===== config.mk =====
export PLATFORM = asap7
export DESIGN_NAME = melody_player
export DESIGN_NICKNAME = d
export VERILOG_FILES = /design/src/rtl/melody_pkg.sv /design/src/rtl/ms_timer.sv /design/src/rtl/melody_player.sv
export SDC_FILE = /design/constraint.sdc
export NUM_CORES = 1
export LEC_CHECK = 0
export ABC_CLOCK_PERIOD_IN_PS = 380
export BUFFER_PORTS_ARGS = -buffer_cell BUFx2_ASAP7_75t_R
export CAP_MARGIN = 40
export CORE_UTILIZATION = 58
export CORNER = TC
export CTS_CLUSTER_SIZE = 30
export DETAILED_ROUTE_END_ITERATION = 16
export PLACE_DENSITY = 0.8
export SYNTH_ARGS = -nofsm -noshare
export SYNTH_HDL_FRONTEND = slang
export SYNTH_SLANG_ARGS = --single-unit

===== constraint.sdc =====
# times in ps, capacitances in fF
create_clock -name clk -period 380 [get_ports clk]
set_input_delay 0 -clock clk [delete_from_list [all_inputs] [get_ports clk]]
set_output_delay 0 -clock clk [all_outputs]
set_load 10 [all_outputs]

===== src/rtl/melody_pkg.sv =====
// Shared types and the default tune for the melody player.
// A note is a tone frequency plus how long it sounds.
package melody_pkg;

    typedef struct packed {
        logic [31:0] freq;
        logic [15:0] dur_ms;
    } note_t;

    typedef enum logic [1:0] {
        IDLE = 2'd0,
        PLAY = 2'd1,
        GAP  = 2'd2
    } state_t;

    localparam int DEFAULT_NOTES = 8;

    // C major scale from C4 up to C5, a quarter second per note
    localparam note_t [0:DEFAULT_NOTES-1] DEFAULT_TABLE = '{
        '{freq: 32'd262, dur_ms: 16'd250},
        '{freq: 32'd294, dur_ms: 16'd250},
        '{freq: 32'd330, dur_ms: 16'd250},
        '{freq: 32'd349, dur_ms: 16'd250},
        '{freq: 32'd392, dur_ms: 16'd250},
        '{freq: 32'd440, dur_ms: 16'd250},
        '{freq: 32'd494, dur_ms: 16'd250},
        '{freq: 32'd523, dur_ms: 16'd250}
    };

endpackage


===== src/rtl/ms_timer.sv =====
// Counts whole milliseconds since the last clear.
// ms_wrap flags the final clock cycle of each millisecond.
module ms_timer #(
    parameter int FCLK = 50_000_000
) (
    input  logic        clk,
    input  logic        reset_n,
    input  logic        clear,
    input  logic        en,
    output logic [15:0] ms_count,
    output logic        ms_wrap
);

    localparam int TICKS = FCLK / 1000;
    localparam int TW    = (TICKS > 1) ? $clog2(TICKS) : 1;

    logic [TW-1:0] tick;

    assign ms_wrap = en && (tick == TW'(TICKS - 1));

    always_ff @(posedge clk or negedge reset_n) begin
        if (!reset_n) begin
            tick     <= '0;
            ms_count <= '0;
        end else if (clear) begin
            tick     <= '0;
            ms_count <= '0;
        end else if (en) begin
            if (ms_wrap) begin
                tick     <= '0;
                ms_count <= ms_count + 16'd1;
            end else begin
                tick <= tick + TW'(1);
            end
        end
    end

endmodule


===== src/rtl/melody_player.sv =====
// Walks a note table and drives the tone generator's freq/onOff inputs,
// inserting a silent gap after each note and optionally looping.
module melody_player
    import melody_pkg::*;
#(
    parameter int                  FCLK   = 50_000_000,
    parameter int                  NOTES  = 8,
    parameter int                  GAP_MS = 20,
    parameter note_t [0:NOTES-1]   TABLE  = DEFAULT_TABLE
) (
    input  logic                                   clk,
    input  logic                                   reset_n,
    input  logic                                   start,
    input  logic                                   stop,
    input  logic                                   loop,
    output logic [31:0]                            freq,
    output logic                                   onOff,
    output logic                                   busy,
    output logic [((NOTES > 1) ? $clog2(NOTES) : 1)-1:0] note_idx,
    output logic                                   done
);

    localparam int NIW     = (NOTES > 1) ? $clog2(NOTES) : 1;
    localparam bit HAS_GAP = (GAP_MS > 0);

    state_t         state;
    logic [15:0]    ms_count;
    logic           ms_wrap;
    logic [15:0]    dur_eff;
    logic [15:0]    target_ms;
    logic           phase_end;
    logic           advance;
    logic           last_note;
    logic [NIW-1:0] next_idx;
    logic           timer_clear;
    logic           timer_en;

    // A zero duration still sounds for one millisecond
    always_comb begin
        dur_eff   = (TABLE[note_idx].dur_ms == 16'd0) ? 16'd1 : TABLE[note_idx].dur_ms;
        target_ms = (state == PLAY) ? dur_eff : 16'(GAP_MS);
        phase_end = (state == PLAY || state == GAP) && ms_wrap &&
                    (ms_count == target_ms - 16'd1);
        advance   = phase_end && ((state == GAP) || !HAS_GAP);
        last_note = (note_idx == NIW'(NOTES - 1));
        next_idx  = last_note ? '0 : note_idx + NIW'(1);
    end

    // Restarting the timer on every phase change keeps each phase an exact multiple of a ms
    assign timer_clear = (state == IDLE) || phase_end || stop;
    assign timer_en    = (state != IDLE);

    ms_timer #(
        .FCLK (FCLK)
    ) u_timer (
        .clk      (clk),
        .reset_n  (reset_n),
        .clear    (timer_clear),
        .en       (timer_en),
        .ms_count (ms_count),
        .ms_wrap  (ms_wrap)
    );

    always_ff @(posedge clk or negedge reset_n) begin
        if (!reset_n) begin
            state    <= IDLE;
            freq     <= '0;
            onOff    <= 1'b0;
            busy     <= 1'b0;
            note_idx <= '0;
            done     <= 1'b0;
        end else begin
            done <= 1'b0;
            if (stop) begin
                state    <= IDLE;
                freq     <= '0;
                onOff    <= 1'b0;
                busy     <= 1'b0;
                note_idx <= '0;
            end else begin
                case (state)
                    IDLE: begin
                        if (start) begin
                            state    <= PLAY;
                            note_idx <= '0;
                            freq     <= TABLE[0].freq;
                            onOff    <= (TABLE[0].freq != 32'd0);
                            busy     <= 1'b1;
                        end
                    end
                    PLAY, GAP: begin
                        if (state == PLAY && phase_end && HAS_GAP) begin
                            state <= GAP;
                            onOff <= 1'b0;
                        end else if (advance) begin
                            // loop only matters at the moment the last note finishes
                            if (!last_note || loop) begin
                                state    <= PLAY;
                                note_idx <= next_idx;
                                freq     <= TABLE[next_idx].freq;
                                onOff    <= (TABLE[next_idx].freq != 32'd0);
                            end else begin
                                state    <= IDLE;
                                freq     <= '0;
                                onOff    <= 1'b0;
                                busy     <= 1'b0;
                                note_idx <= '0;
                                done     <= 1'b1;
                            end
                        end
                    end
                    default: begin
                        state    <= IDLE;
                        freq     <= '0;
                        onOff    <= 1'b0;
                        busy     <= 1'b0;
                        note_idx <= '0;
                    end
                endcase
            end
        end
    end

endmodule


* Yosys cells after proc, flatten, opt, wreduce, memory -nomap -nowiden
Memory sizes are Yosys's and may differ from the RTL's.
Index checks and enable logic that the tools add are counted.
W data, S select, Z words.
** Storage, ports and cells
- Memory bits (read-only) :: 768
- Input bits :: 5
- Memories kept :: 2
- Logic and storage cells :: 96
- Register bits :: 72
- Output and inout port bits :: 38
** Operators by class
- Bitwise logic cells :: 2
- $add $sub $neg :: 4
- Equal/unequal tests :: 10
- Reduce and logical (&&, ||, !) cells :: 21
- Multiplexer cells :: 47
- $lt $le $gt $ge :: 2
** Memory list
- (no name shown) :: words 8, width 48, rd ports 1, clocked after Yosys merged registers in 0, write ports 0, RTL line melody_player.sv:101 : onOff <= (TABLE[next_idx].freq != 32'd0);
- (no name shown) :: words 8, width 48, rd ports 1, clocked after Yosys merged registers in 0, write ports 0, RTL line melody_player.sv:40 : dur_eff = (TABLE[note_idx].dur_ms == 16'd0) ? 16'd1 : TABLE[note_idx].dur_ms;
** Operator list (number)
- $mux W16 :: 10
- $mux W32 :: 5
- $mux W48 :: 2
- $pmux W32 S2 :: 1
- $add A16 B1 Y16 const B :: 2
- $reduce_bool A32 Y1 :: 1
- $mux W3 :: 6
- $eq A16 B16 Y1 :: 1
- $eq A16 B16 Y1 const B :: 1
- $logic_not A16 Y1 :: 1
- $sub A16 B1 Y16 const B :: 1
- $mux W1 :: 15
- $ne A3 B3 Y1 const B :: 4
- $ge A4 B4 Y1 const B :: 2
- $mux W2 :: 4
- $not A3 Y4 :: 2
- $pmux W3 S2 :: 1
- $reduce_bool A2 Y1 :: 3
- $logic_and A1 B1 Y1 :: 5
- $logic_or A1 B1 Y1 :: 4
- $ne A4 B4 Y1 const B :: 1
- $pmux W1 S2 :: 2
- $pmux W2 S2 :: 1
- $reduce_and A2 Y1 :: 2
- other kinds (9) :: 9

* Longest topological paths before layout
Gate-level depths: netlist of the first run.
- Word-level depth :: 15
- Mapped depth :: 8
- Gate-level depth less buffers :: 6

* By module
Synthesis of the first run repeated with hierarchy kept, for this count alone.
** Second synthesis, totals
- Cells, all modules :: 331
- Area, all modules :: 43.784 µm²
** By module, submodules not included
- ms_timer :: sequential area each 12.131 µm², area an instance 26.448 µm², times used 1, cells each 184
- melody_player :: sequential area each 6.444 µm², area an instance 17.336 µm², times used 1, cells each 147

* Worst setup path before layout of the first run
Ideal clock, no wire load.
- Kind :: register -> register
- Start point :: register state[0]
- End point :: register freq[8]
- Path slack :: 6.6 ps
- Required time :: 352.2 ps
- Setup time :: 27.8 ps
- Stages on the path, launching flop included :: 9
- Path buffers :: 2
- Arrival :: 345.6 ps
- Period minus slack after synthesis :: 373.4 ps
- Path through :: DFFASRHQNx1 BUFx3 INVx1 AND5x1 AO21x1 AO32x1 BUFx2 INVx1 AOI22x1
** Between the ends
- Cells in the longest elaborated chain, start to end :: 8
- Elaborated cells between the ends (all ways) :: 20
- Those cells by class :: 1 x add/sub; 6 x eq/ne; 3 x mux; 10 x reduce/logical
** RTL lines
- start: declaration :: RTL line melody_player.sv:26 : state_t state;
- start signal: assignment :: RTL line melody_player.sv:66 : state <= IDLE;
- start signal: assignment :: RTL line melody_player.sv:75 : state <= IDLE;
- start signal: assignment :: RTL line melody_player.sv:84 : state <= PLAY;
- $eq A2 B1 Y1
- $mux W16 :: RTL line melody_player.sv:41 : target_ms = (state == PLAY) ? dur_eff : 16'(GAP_MS);
- $sub A16 B1 Y16 :: RTL line melody_player.sv:43 : (ms_count == target_ms - 16'd1);
- $eq A16 B16 Y1 :: RTL line melody_player.sv:43
- $logic_and A1 B1 Y1 :: RTL line melody_player.sv:42 : phase_end = (state == PLAY || state == GAP) && ms_wrap &&
- $logic_and A1 B1 Y1 (on tied branches) :: RTL line melody_player.sv:92, melody_player.sv:44
- $ne A3 B3 Y1 (no line)
- $reduce_and A3 Y1 (no line)
- end signal: assignment :: RTL line melody_player.sv:86 : freq <= TABLE[0].freq;
- end signal: assignment :: RTL line melody_player.sv:100 : freq <= TABLE[next_idx].freq;
- end: declaration :: RTL line melody_player.sv:16 : output logic [31:0] freq,
Several ways; a longest one is shown, not always the timed one.
A chain may end at the register's enable or synchronous reset.

* Worst setup path after layout of the first run
- Start point :: register u_timer.tick[10]
- End point :: register freq[8]
** Between the ends
- Cells in the longest elaborated chain, start to end :: 7
- Elaborated cells between the ends (all ways) :: 9
- Those cells by class :: 3 x eq/ne; 6 x reduce/logical
** RTL lines
- start: declaration :: RTL line ms_timer.sv:17 : logic [TW-1:0] tick;
- start signal: assignment :: RTL line ms_timer.sv:33 : tick <= tick + TW'(1);
- $eq A16 B16 Y1 (*) :: RTL line ms_timer.sv:19 : assign ms_wrap = en && (tick == TW'(TICKS - 1));
- $logic_and A1 B1 Y1 (*) :: RTL line ms_timer.sv:19
- $logic_and A1 B1 Y1 (*) (2 in series) :: RTL line melody_player.sv:42
- $logic_and A1 B1 Y1 (on tied branches) :: RTL line melody_player.sv:92, melody_player.sv:44
- $ne A3 B3 Y1 (no line)
- $reduce_and A3 Y1 (no line) (*)
Mark *: on every way between the ends. The rest lies on a longest branch, timed or not.

==> reports/qor.csv, run 1 <==
metric,value,unit
synth top area cells,"DFFASRHQNx1 (45%), AND3x1 (6.7%), BUFx2 (5.3%)",
fin util,68.03,%
length of routed wiring on M2,258,um
GRT overflow,0,
# rows,31,
PwrDens,5152,nW/um2
post-synth cell types,29,
Antenna Cells,0,
VDD IR max,1.783,mV
IO Port Bufs,20,
placed cells,438,
register bit count reported by yosys,49,
yosys warns,1,
Routed WL,707,um
1st-pass router iterations,3,
CTS tree,built,
CTS buffer count,5,
Core Region,70.51,um2
Mean Syn Cell Area,0.1361,um2
Crit. End Element,flip-flop,
Max Freq,2716,MHz
clock-pin slew on the worst setup and hold paths,44,ps
global-route wire length before repair,1177,um
Crit Path Category,flip-flop to flip-flop,
CP max FO,11,
sequential share of the synthesized area,44.73,%
IO Pins,43,
fillcell total,393,
1st-iter DRT viols,74,
M4 WL post-DR,72,um
Post-DRT Antenna Nets,0,
top-area cell type share of the netlist area,44.73,%
Synth-to-Final Area Change,15.52,%
top sig layer,M5,
CTS Root Cell,BUFx2,
setup violators final,0,
Fin Clk Skew,7.474,ps
Max Slew Vio Count,0,
H-tree depth,2,
die area,109.4,um2
Setup crit start kind,flip-flop,
Worst Hold Slack,-2.766,ps
Worst EP arrival,402,ps
relative max-transition margin,35.13,%
RSZ-0062 raised after global routing,no,
vias in the first global route,2644,
Syn Inst Count,305,
WL/cell,1.557,um
clk sinks,49,
Yosys top cell by area,DFFASRHQNx1,
# Max-Cap Violations,0,
setup TNS,0,ps
asr flop ratio synth,100.0,%
Clock Tree Buf Depth,2,
Post-layout nets,396,
final worst-path cycle share,96.89,%
status,"complete, but fails checks",
Synth Flop Type,DFFASRHQNx1,
final hold vios,19,
worst path required time,414,ps
Detail Placement HPWL,526.4,um
Static Leak,33.54,nW
Finished Layout Cells,454,
total number of vias,2961,
share of cells above drive strength 1,23.21,%
DIE WIDTH,10.46,um
crit path time final,368.2,ps
M3 routed WL,353,um
Via density,6.522,
violated checks,hold timing,
largest net degree at the start of global routing,50,
Tot GR Track Use,7.992,%
DRC,0,
RePlAce Congestion,0.5371,
Starting Density,58.89,%
Die Y,10.46,um
mapped cell area,41.52,um2
Worst-Skew Late Latency,57,ps
Worst Hold Class,input port to async pin,
Slew @ Worst Pin,207.6,ps
==> stage by stage <==
step           power [mW]  area, um2  setup WS, ps
2_1_floorplan      0.1693      44.54         6.618
3_3_place_gp       0.1764      46.70         27.43
3_5_place_dp       0.1770      46.70         21.92
4_1_cts            0.2476      47.97         15.52
5_1_grt            0.2554      47.97         1.246
6_report           0.2471      47.97         11.82
==> worst max-delay path, cell delays in order (launching register included) <==
cell	delay, ps
DFFASRHQNx1	80
AND4x1	47
AND3x1	35
AND5x1	43
AO32x1	56
INVx1	58
AOI22x1	26
==> cell usage in the layout, fill, tap and decap left out, drive strengths merged <==
cell type / instances
OR2: 7
AOI21: 4
AOI22: 3
INV: 34
TIEHI: 49
NOR3: 1
AND3: 32
OA211: 3
BUF: 50
XOR2: 8
AND5: 6
AND4: 10
TIELO: 22
OR3: 17
AO21: 17
NAND2: 22
OR5: 7
OAI21: 6
OA21: 1
OR4: 13
NOR2: 8
XNOR2: 5
DFFASRHQN: 49
AO31: 1
AND2: 16
AO32: 1
==> state kept, by name (all words and copies together), names as in the netlist <==
register,cells
u_timer.tick,16
done,1
state,2
u_timer.ms_count,16
freq,10
note_idx,3
busy,1
==> cells by family after synthesis <==
logic type,count (synthesis),share of synthesized area [%]
and+or+nand+nor,139,31.18
other,2,0.2107
buffers and inverters,66,9.445
DFF,49,44.73
xor gates and xnor gates,13,5.056
AOI/OAI and AO/OA,36,9.375
==> where the power goes <==
part	internal, mW	switching [mW]
Clock	0.0260	0.0461
Sequential	0.0943	0.00513
Combinational	0.0194	0.0563
Total	0.140	0.107
==> synth_stat cells (2+ instances only) <==
cell type,instances
AND2x2,16
AND3x1,32
AND4x1,10
AND5x1,6
AO21x1,17
AOI21x1,4
AOI22x1,3
BUFx2,30
BUFx3,2
DFFASRHQNx1,49
INVx1,33
NAND2x1,22
NOR2x1,8
OA211x2,3
OAI21x1,6
OR2x2,7
OR3x1,17
OR4x1,13
OR5x1,7
XNOR2x2,4
XOR2x2,8
==> repair_timing <==
item	4_1_cts	5_1_grt
endpoints found under the hold margin	58	0
hold buffers	8	0
gates resized for setup	0	0
endpoints found under the setup margin	0	0
setup buffers	0	0
==> per-layer routing <==
metal / track usage, % / vias to the layer above
M1: - / 1126
M2: 18.51 / 1615
M3: 16.25 / 196
M4: 2.131 / 24
M5: 2.065 / 0
M6: 0 / 0
M7: 0 / -
==> layout make-up <==
| class | count | area [um2] | area share (%) |
|---|---|---|---|
| Sequential cell | 49 | 18.57 | 38.72 |
| Tie cell | 71 | 3.106 | 6.474 |
| Clock inverter | 1 | 0.07290 | 0.1520 |
| Multi-Input combinational cell | 188 | 18.94 | 39.48 |
| Timing Repair Buffer | 43 | 3.412 | 7.112 |
| Inverter | 33 | 1.443 | 3.009 |
| Tap cell | 62 | 1.808 | 3.769 |
| Clock buffer | 7 | 0.6124 | 1.277 |
==> path summary, 6_finish.rpt <==
| check | depth (start not counted) | slack (ps) | to | startpoint |
|---|---|---|---|---|
| worst max-delay path | 6 | 12 | freq[8] | u_timer.tick[10] |
| min in group clk | 4 | 7 | freq[8] | stop |
| worst max register to register | 6 | 12 | freq[8] | u_timer.tick[10] |
| worst min register to register | 1 | 55 | freq[2] | freq[2] |
| worst min-delay path | 2 | -3 | u_timer.ms_count[14] | reset_n |
| max in group asynchronous | 2 | 342 | u_timer.tick[7] | reset_n |
(Power assumes the default switching activity.)
==> run 2: changes to the inputs <==
- ABC_AREA: not set -> 1
- CORE_UTILIZATION: 58 -> 59
- PLACE_DENSITY: 0.8 -> not set
- PLACE_DENSITY_LB_ADDON: not set -> 0.25
==> reports/qor.csv, run 2 <==
metric,value,unit,change
status,"finished, final reports clean",,"was complete, but fails checks"
Clock Tree Buf Depth,2,,unchanged
Crit. End Element,flip-flop,,unchanged
Die Y,11.04,um,was 10.46 um
# Max-Cap Violations,0,,unchanged
worst r2r path cells,8,,was 6
most frequent cells in the layout,"NAND2x1 (64), INVx1 (61), DFFASRHQNx1 (49), TIEHIx1 (49), BUFx2 (36)",,"was DFFASRHQNx1 (49), TIEHIx1 (49), BUFx2 (34)"
yosys warns,1,,unchanged
crit path cell chain,AND2x4 -> OR3x1 -> NOR3x2 -> NAND3x1 -> AOI21x1 -> BUFx6f -> NAND2x1 -> OAI21x1,,was AND4x1 -> AND3x1 -> AND5x1 -> AO32x1 -> INVx1 -> AOI22x1
register bit count reported by yosys,49,,unchanged
WL/cell,1.482,um,was 1.557 um
Fin Clk Skew,7.039,ps,was 7.474 ps
top-area cell type share of the netlist area,38.49,%,was 44.73%
synth top area cells,"DFFASRHQNx1 (38%), NAND2x1 (12%), NOR2x1 (6.0%)",,"was DFFASRHQNx1 (45%), AND3x1 (6.7%), BUFx2 (5.3%)"
IO Port Bufs,20,,unchanged
H-tree depth,2,,unchanged
mapped cell area,48.26,um2,was 41.52 um2
Static Leak,35.89,nW,was 33.54 nW
total number of vias,3176,,was 2961
vias in the first global route,2917,,was 2644
setup violators final,0,,unchanged
Worst EP arrival,388,ps,was 402 ps
Max Freq,2865,MHz,was 2716 MHz
Post-synth top cells,"NAND2x1 (64), INVx1 (61), DFFASRHQNx1 (49), NOR2x1 (33), AND3x1 (27)",,"was DFFASRHQNx1 (49), INVx1 (33), AND3x1 (32), BUFx2 (30), NAND2x1 (22)"
Post-layout nets,465,,was 396
CP Launch Point,state[1],,was u_timer.tick[10]
R2R Path Start,state[1],,was u_timer.tick[10]
VDD IR max,4.409,mV,was 1.783 mV
Syn Inst Count,379,,was 305
Max Slew Vio Count,0,,unchanged
fillcell total,489,,was 393
post-route cell area,53.68,um2,was 47.97 um2
RSZ-0062 raised after global routing,no,,unchanged
Starting Density,60.06,%,was 58.89%
Core Region,80.35,um2,was 70.51 um2
PwrDens,8258,nW/um2,was 5152 nW/um2
relative max-transition margin,54.44,%,was 35.13%
Worst Setup EP,freq[5],,was freq[8]
fin util,66.81,%,was 68.03%
largest net degree at the start of global routing,34,,was 50
# rows,33,,was 31
Crit path max-delay family,simple AND/OR/NAND/NOR gates,,unchanged
worst path bufs/invs,1,,unchanged
CP max FO,12,,was 11
Crit path depth,8,,was 6
clk sinks,49,,unchanged
Antenna Cells,0,,unchanged
crit path time final,349.0,ps,was 368.2 ps
setup TNS,0,ps,unchanged
Worst-Skew Late Latency,58,ps,was 57 ps
final hold vios,0,,was 19
Crit Path Category,flip-flop to flip-flop,,unchanged
Yosys top cell by area,DFFASRHQNx1,,unchanged
Routed WL,781,um,was 707 um
Post-Place Cell Area,52.18,um2,was 46.70 um2
"commonest non-fill, non-tap cell in the layout",NAND2x1,,
IO Pins,43,,unchanged
Detail Placement HPWL,601.5,um,was 526.4 um
RePlAce Congestion,0.5588,,was 0.5371
Tot GR Track Use,8.007,%,was 7.992%
R2R Setup Slk,31,ps,was 12 ps
global-route wire length before repair,1296,um,was 1177 um
critical path's slowest cell,DFFASRHQNx1,,unchanged
final worst-path cycle share,91.84,%,was 96.89%
CTS tree,built,,unchanged
Worst Hold Class,input port to flip-flop,,was input port to async pin
post-CTS sizing,0,,unchanged
Via density,6.027,,was 6.522
die area,122.0,um2,was 109.4 um2
1st-iter DRT viols,95,,was 74
worst path required time,419,ps,was 414 ps
share of cells above drive strength 1,17.35,%,was 23.21%
post-synth cell types,33,,was 29
Setup crit start kind,flip-flop,,unchanged
Critical R2R Capture,freq[5],,was freq[8]
Slew @ Worst Pin,145.8,ps,was 207.6 ps
CP max stage delay,93,ps,was 80 ps
CTS Root Cell,BUFx2,,unchanged
Top Registers,"u_timer.ms_count x16, u_timer.tick x16, freq x10",,unchanged
DIE WIDTH,11.04,um,was 10.46 um
DRC,0,,unchanged
Synth-to-Final Area Change,11.24,%,was 15.52%
Post-DRT Antenna Nets,0,,unchanged
sequential share of the synthesized area,38.49,%,was 44.73%
clock-pin slew on the worst setup and hold paths,42,ps,was 44 ps
CTS buffer count,5,,unchanged
Mean Syn Cell Area,0.1273,um2,was 0.1361 um2
1st-pass router iterations,3,,unchanged
min-delay src,stop,,
Synth Flop Type,DFFASRHQNx1,,unchanged
asr flop ratio synth,100.0,%,unchanged
most frequent cell after synthesis,NAND2x1,,was DFFASRHQNx1
GRT overflow,0,,unchanged
==> run 2: cell types whose count changed after synthesis, moves of 8 or more <==
cell,delta
NAND2x1,+42
INVx1,+28
NOR2x1,+25
OAI21x1,+18
OR4x1,-11
AOI21x1,+10
AO21x1,-9
NAND3x1,+9
BUFx2,-8
OR3x1,-8
==> run 2: layout make-up <==
| cell class | count | area, um2 | share of cell area (%) |
|---|---|---|---|
| Sequential cell | 49 | 18.57 | 34.60 |
| Timing Repair Buffer | 34 | 2.581 | 4.807 |
| Tie cell | 71 | 3.106 | 5.785 |
| Inverter | 65 | 2.960 | 5.513 |
| Clock inverter | 2 | 0.1604 | 0.2988 |
| Tap cell | 66 | 1.925 | 3.585 |
| Multi-Input combinational cell | 234 | 23.84 | 44.41 |
| Clock buffer | 6 | 0.5395 | 1.005 |
==> run 2: cell families after synthesis <==
logic type / after synthesis / synth area share [%]
AND/OR/NAND/NOR: 174 / 34.77
buffers and inverters: 94 / 11.93
AO/OA/AOI/OAI: 55 / 12.96
flip-flops: 49 / 38.49
XOR/XNOR: 5 / 1.662
other: 2 / 0.1813
==> run 2: power breakdown <==
part           internal (mW)  total, mW  switching (mW)
sequential             0.117      0.135          0.0177
clock                 0.0247     0.0742          0.0495
combinational         0.0629      0.234           0.171
==> run 2: repair_timing <==
item,CTS,global route
hold endpoints to repair,55,0
setup buffers,0,0
setup endpoints to repair,0,0
hold buffers,11,0
==> run 2: worst register-to-register path, stage by stage (launching register included) <==
cell	delay [ps]
DFFASRHQNx1	93
AND2x4	37
OR3x1	43
NOR3x2	25
NAND3x1	18
AOI21x1	49
BUFx6f	41
NAND2x1	17
OAI21x1	9
==> run 2: metrics by stage <==
stage               cells  hold slack [ps]  total power [mW]  setup WS (ps)
floorplan             448           -21.16            0.3541          67.47
global placement      508            24.59            0.3698          41.05
detailed placement    508            24.53            0.3708          34.54
CTS                   527            2.520            0.4453          31.36
global route          527            4.718            0.4601          20.36
finish                527            5.714            0.4433          31.01
==> run 2: metal layers <==
| metal | global-route usage [%] | routed length [um] | up-vias |
|---|---|---|---|
| M2 | 18.59 | 294 | 1714 |
| M5 | 2.218 | 26 | 0 |
| M6 | 0 | 0 | 0 |
| M7 | 0 | 0 | - |
| M4 | 1.971 | 74 | 38 |
| M1 | - | - | 1249 |
| M3 | 16.35 | 386 | 175 |
==> run 2: how the worst min path moves through the flow <==
stage	endpoint	cells after the start
final	state[1]	5
after global routing	state[1]	5
after CTS	state[1]	5
after detailed placement	state[1]	2
after global placement	state[1]	2
after floorplan	busy	0
==> run 3: changes to the inputs <==
- MAX_ROUTING_LAYER: not set -> M5
==> reports/qor.csv, run 3 (same netlist as run 2, synthesis figures left out) <==
metric,value,unit,change
post-route cell area,53.68,um2,unchanged
Die Y,11.04,um,unchanged
"commonest non-fill, non-tap cell in the layout",NAND2x1,,unchanged
final worst-path cycle share,92.48,%,was 91.84%
DRC,0,,unchanged
worst r2r path cells,8,,unchanged
Crit. End Element,flip-flop,,unchanged
CTS Root Cell,BUFx2,,unchanged
crit path time final,351.4,ps,was 349.0 ps
worst path required time,417,ps,was 419 ps
setup TNS,0,ps,unchanged
overall power,0.4420,mW,was 0.4433 mW
PwrDens,8234,nW/um2,was 8258 nW/um2
largest net degree at the start of global routing,37,,was 34
WL/cell,1.478,um,was 1.482 um
CTS buffer count,5,,unchanged
R2R Path Start,state[1],,unchanged
RePlAce Congestion,0.6284,,was 0.5588
CP max FO,12,,unchanged
final hold vios,0,,unchanged
Starting Density,60.06,%,unchanged
R2R Setup Slk,29,ps,was 31 ps
Post-DRT Antenna Nets,0,,unchanged
Worst EP arrival,389,ps,was 388 ps
Via density,5.880,,was 6.027
Post-Place Cell Area,52.18,um2,unchanged
Setup crit start kind,flip-flop,,unchanged
share of cells above drive strength 1,17.35,%,unchanged
CTS tree,built,,unchanged
Routed WL,779,um,was 781 um
DIE WIDTH,11.04,um,unchanged
Critical R2R Capture,note_idx[1],,was freq[5]
Tot GR Track Use,10.67,%,was 8.007%
Post-layout nets,465,,unchanged
status,"finished, final reports clean",,unchanged
fillcell total,447,,was 489
Slew @ Worst Pin,160.1,ps,was 145.8 ps
Synth-to-Final Area Change,11.24,%,unchanged
postcts setup bufs,0,,unchanged
Crit Path Category,flip-flop to flip-flop,,unchanged
Fin Clk Skew,6.618,ps,was 7.039 ps
IO Pins,43,,unchanged
most frequent cells in the layout,"NAND2x1 (64), INVx1 (61), DFFASRHQNx1 (49), TIEHIx1 (49), BUFx2 (36)",,unchanged
Max Slew Vio Count,0,,unchanged
Worst Hold Class,input port to async pin,,was input port to flip-flop
# rows,33,,unchanged
Clock Tree Buf Depth,2,,unchanged
register area,18.57,um2,unchanged
Max Freq,2846,MHz,was 2865 MHz
H-tree depth,2,,unchanged
Top Registers,"u_timer.ms_count x16, u_timer.tick x16, freq x10",,unchanged
1st-iter DRT viols,43,,was 95
die area,122.0,um2,unchanged
area of the multi-input gates,23.84,um2,unchanged
1st-pass router iterations,3,,unchanged
setup violators final,0,,unchanged
Antenna Cells,0,,unchanged
Static Leak,35.89,nW,unchanged
IO Port Bufs,20,,unchanged
total number of vias,3099,,was 3176
relative max-transition margin,49.96,%,was 54.44%
Worst Hold Slack,4.684,ps,was 5.714 ps
global-route wire length before repair,1329,um,was 1296 um
clock-pin slew on the worst setup and hold paths,45,ps,was 42 ps
Worst-Skew Late Latency,58,ps,about the same
VDD IR max,4.744,mV,was 4.409 mV
Core Region,80.35,um2,unchanged
Detail Placement HPWL,609.9,um,was 601.5 um
# Max-Cap Violations,0,,unchanged
RSZ-0062 raised after global routing,no,,unchanged
GRT overflow,0,,unchanged
clk sinks,49,,unchanged
vias in the first global route,2971,,was 2917
run 3: cell counts in the layout (fill, tap and decap cells not counted):
No cell type changed its count.
run 3: power breakdown:
group / internal, mW / switching, mW
clock: 0.0247 / 0.0490
sequential: 0.117 / 0.0175
combinational: 0.0629 / 0.170
run 3: metrics by stage:
| step | setup slack (ps) | std cells | utilization [%] |
|---|---|---|---|
| 2_1_floorplan | 67.47 | 448 | - |
| 3_3_place_gp | 40.98 | 508 | 64.94 |
| 3_5_place_dp | 34.77 | 508 | 64.94 |
| 4_1_cts | 30.45 | 527 | 66.81 |
| 5_1_grt | 16.87 | 527 | 66.81 |
| 6_report | 28.57 | 527 | 66.81 |
run 3: repair_timing:
action,CTS,global route
endpoints found under the hold margin,56,0
resized for setup,0,0
hold buffers,11,0
run 3: metal layers:
layer | wire (um) | vias to the layer above | track usage, %
M7 | 0 | - | -
M6 | 0 | 0 | -
M5 | 22 | 0 | 1.980
M4 | 57 | 30 | 2.037
M3 | 398 | 132 | 16.96
M2 | 301 | 1688 | 18.91
M1 | - | 1249 | -
run 3: cell type report:
cell class | instances | share of cell area (%)
Tap cell | 66 | 3.585
Inverter | 65 | 5.513
Multi-Input combinational cell | 234 | 44.41
Clock inverter | 2 | 0.2988
Clock buffer | 6 | 1.005
Sequential cell | 49 | 34.60
Timing Repair Buffer | 34 | 4.807
Tie cell | 71 | 5.785
run 3: worst max-delay path, stage by stage (launching register included):
cell         delay, ps
DFFASRHQNx1         93
AND2x4              36
OR3x1               43
NOR3x2              25
NAND3x1             18
AOI21x1             48
BUFx6f              41
NAND2x1             14
OAI21x1              9
run 3: worst max path at each step:
stage                  start  slack, ps           to
floorplan           state[0]         67  note_idx[2]
global placement    state[1]         41      freq[2]
detailed placement  state[1]         35      freq[1]
CTS                 state[1]         30      freq[5]
global route        state[1]         17      freq[5]
finish              state[1]         29  note_idx[1]
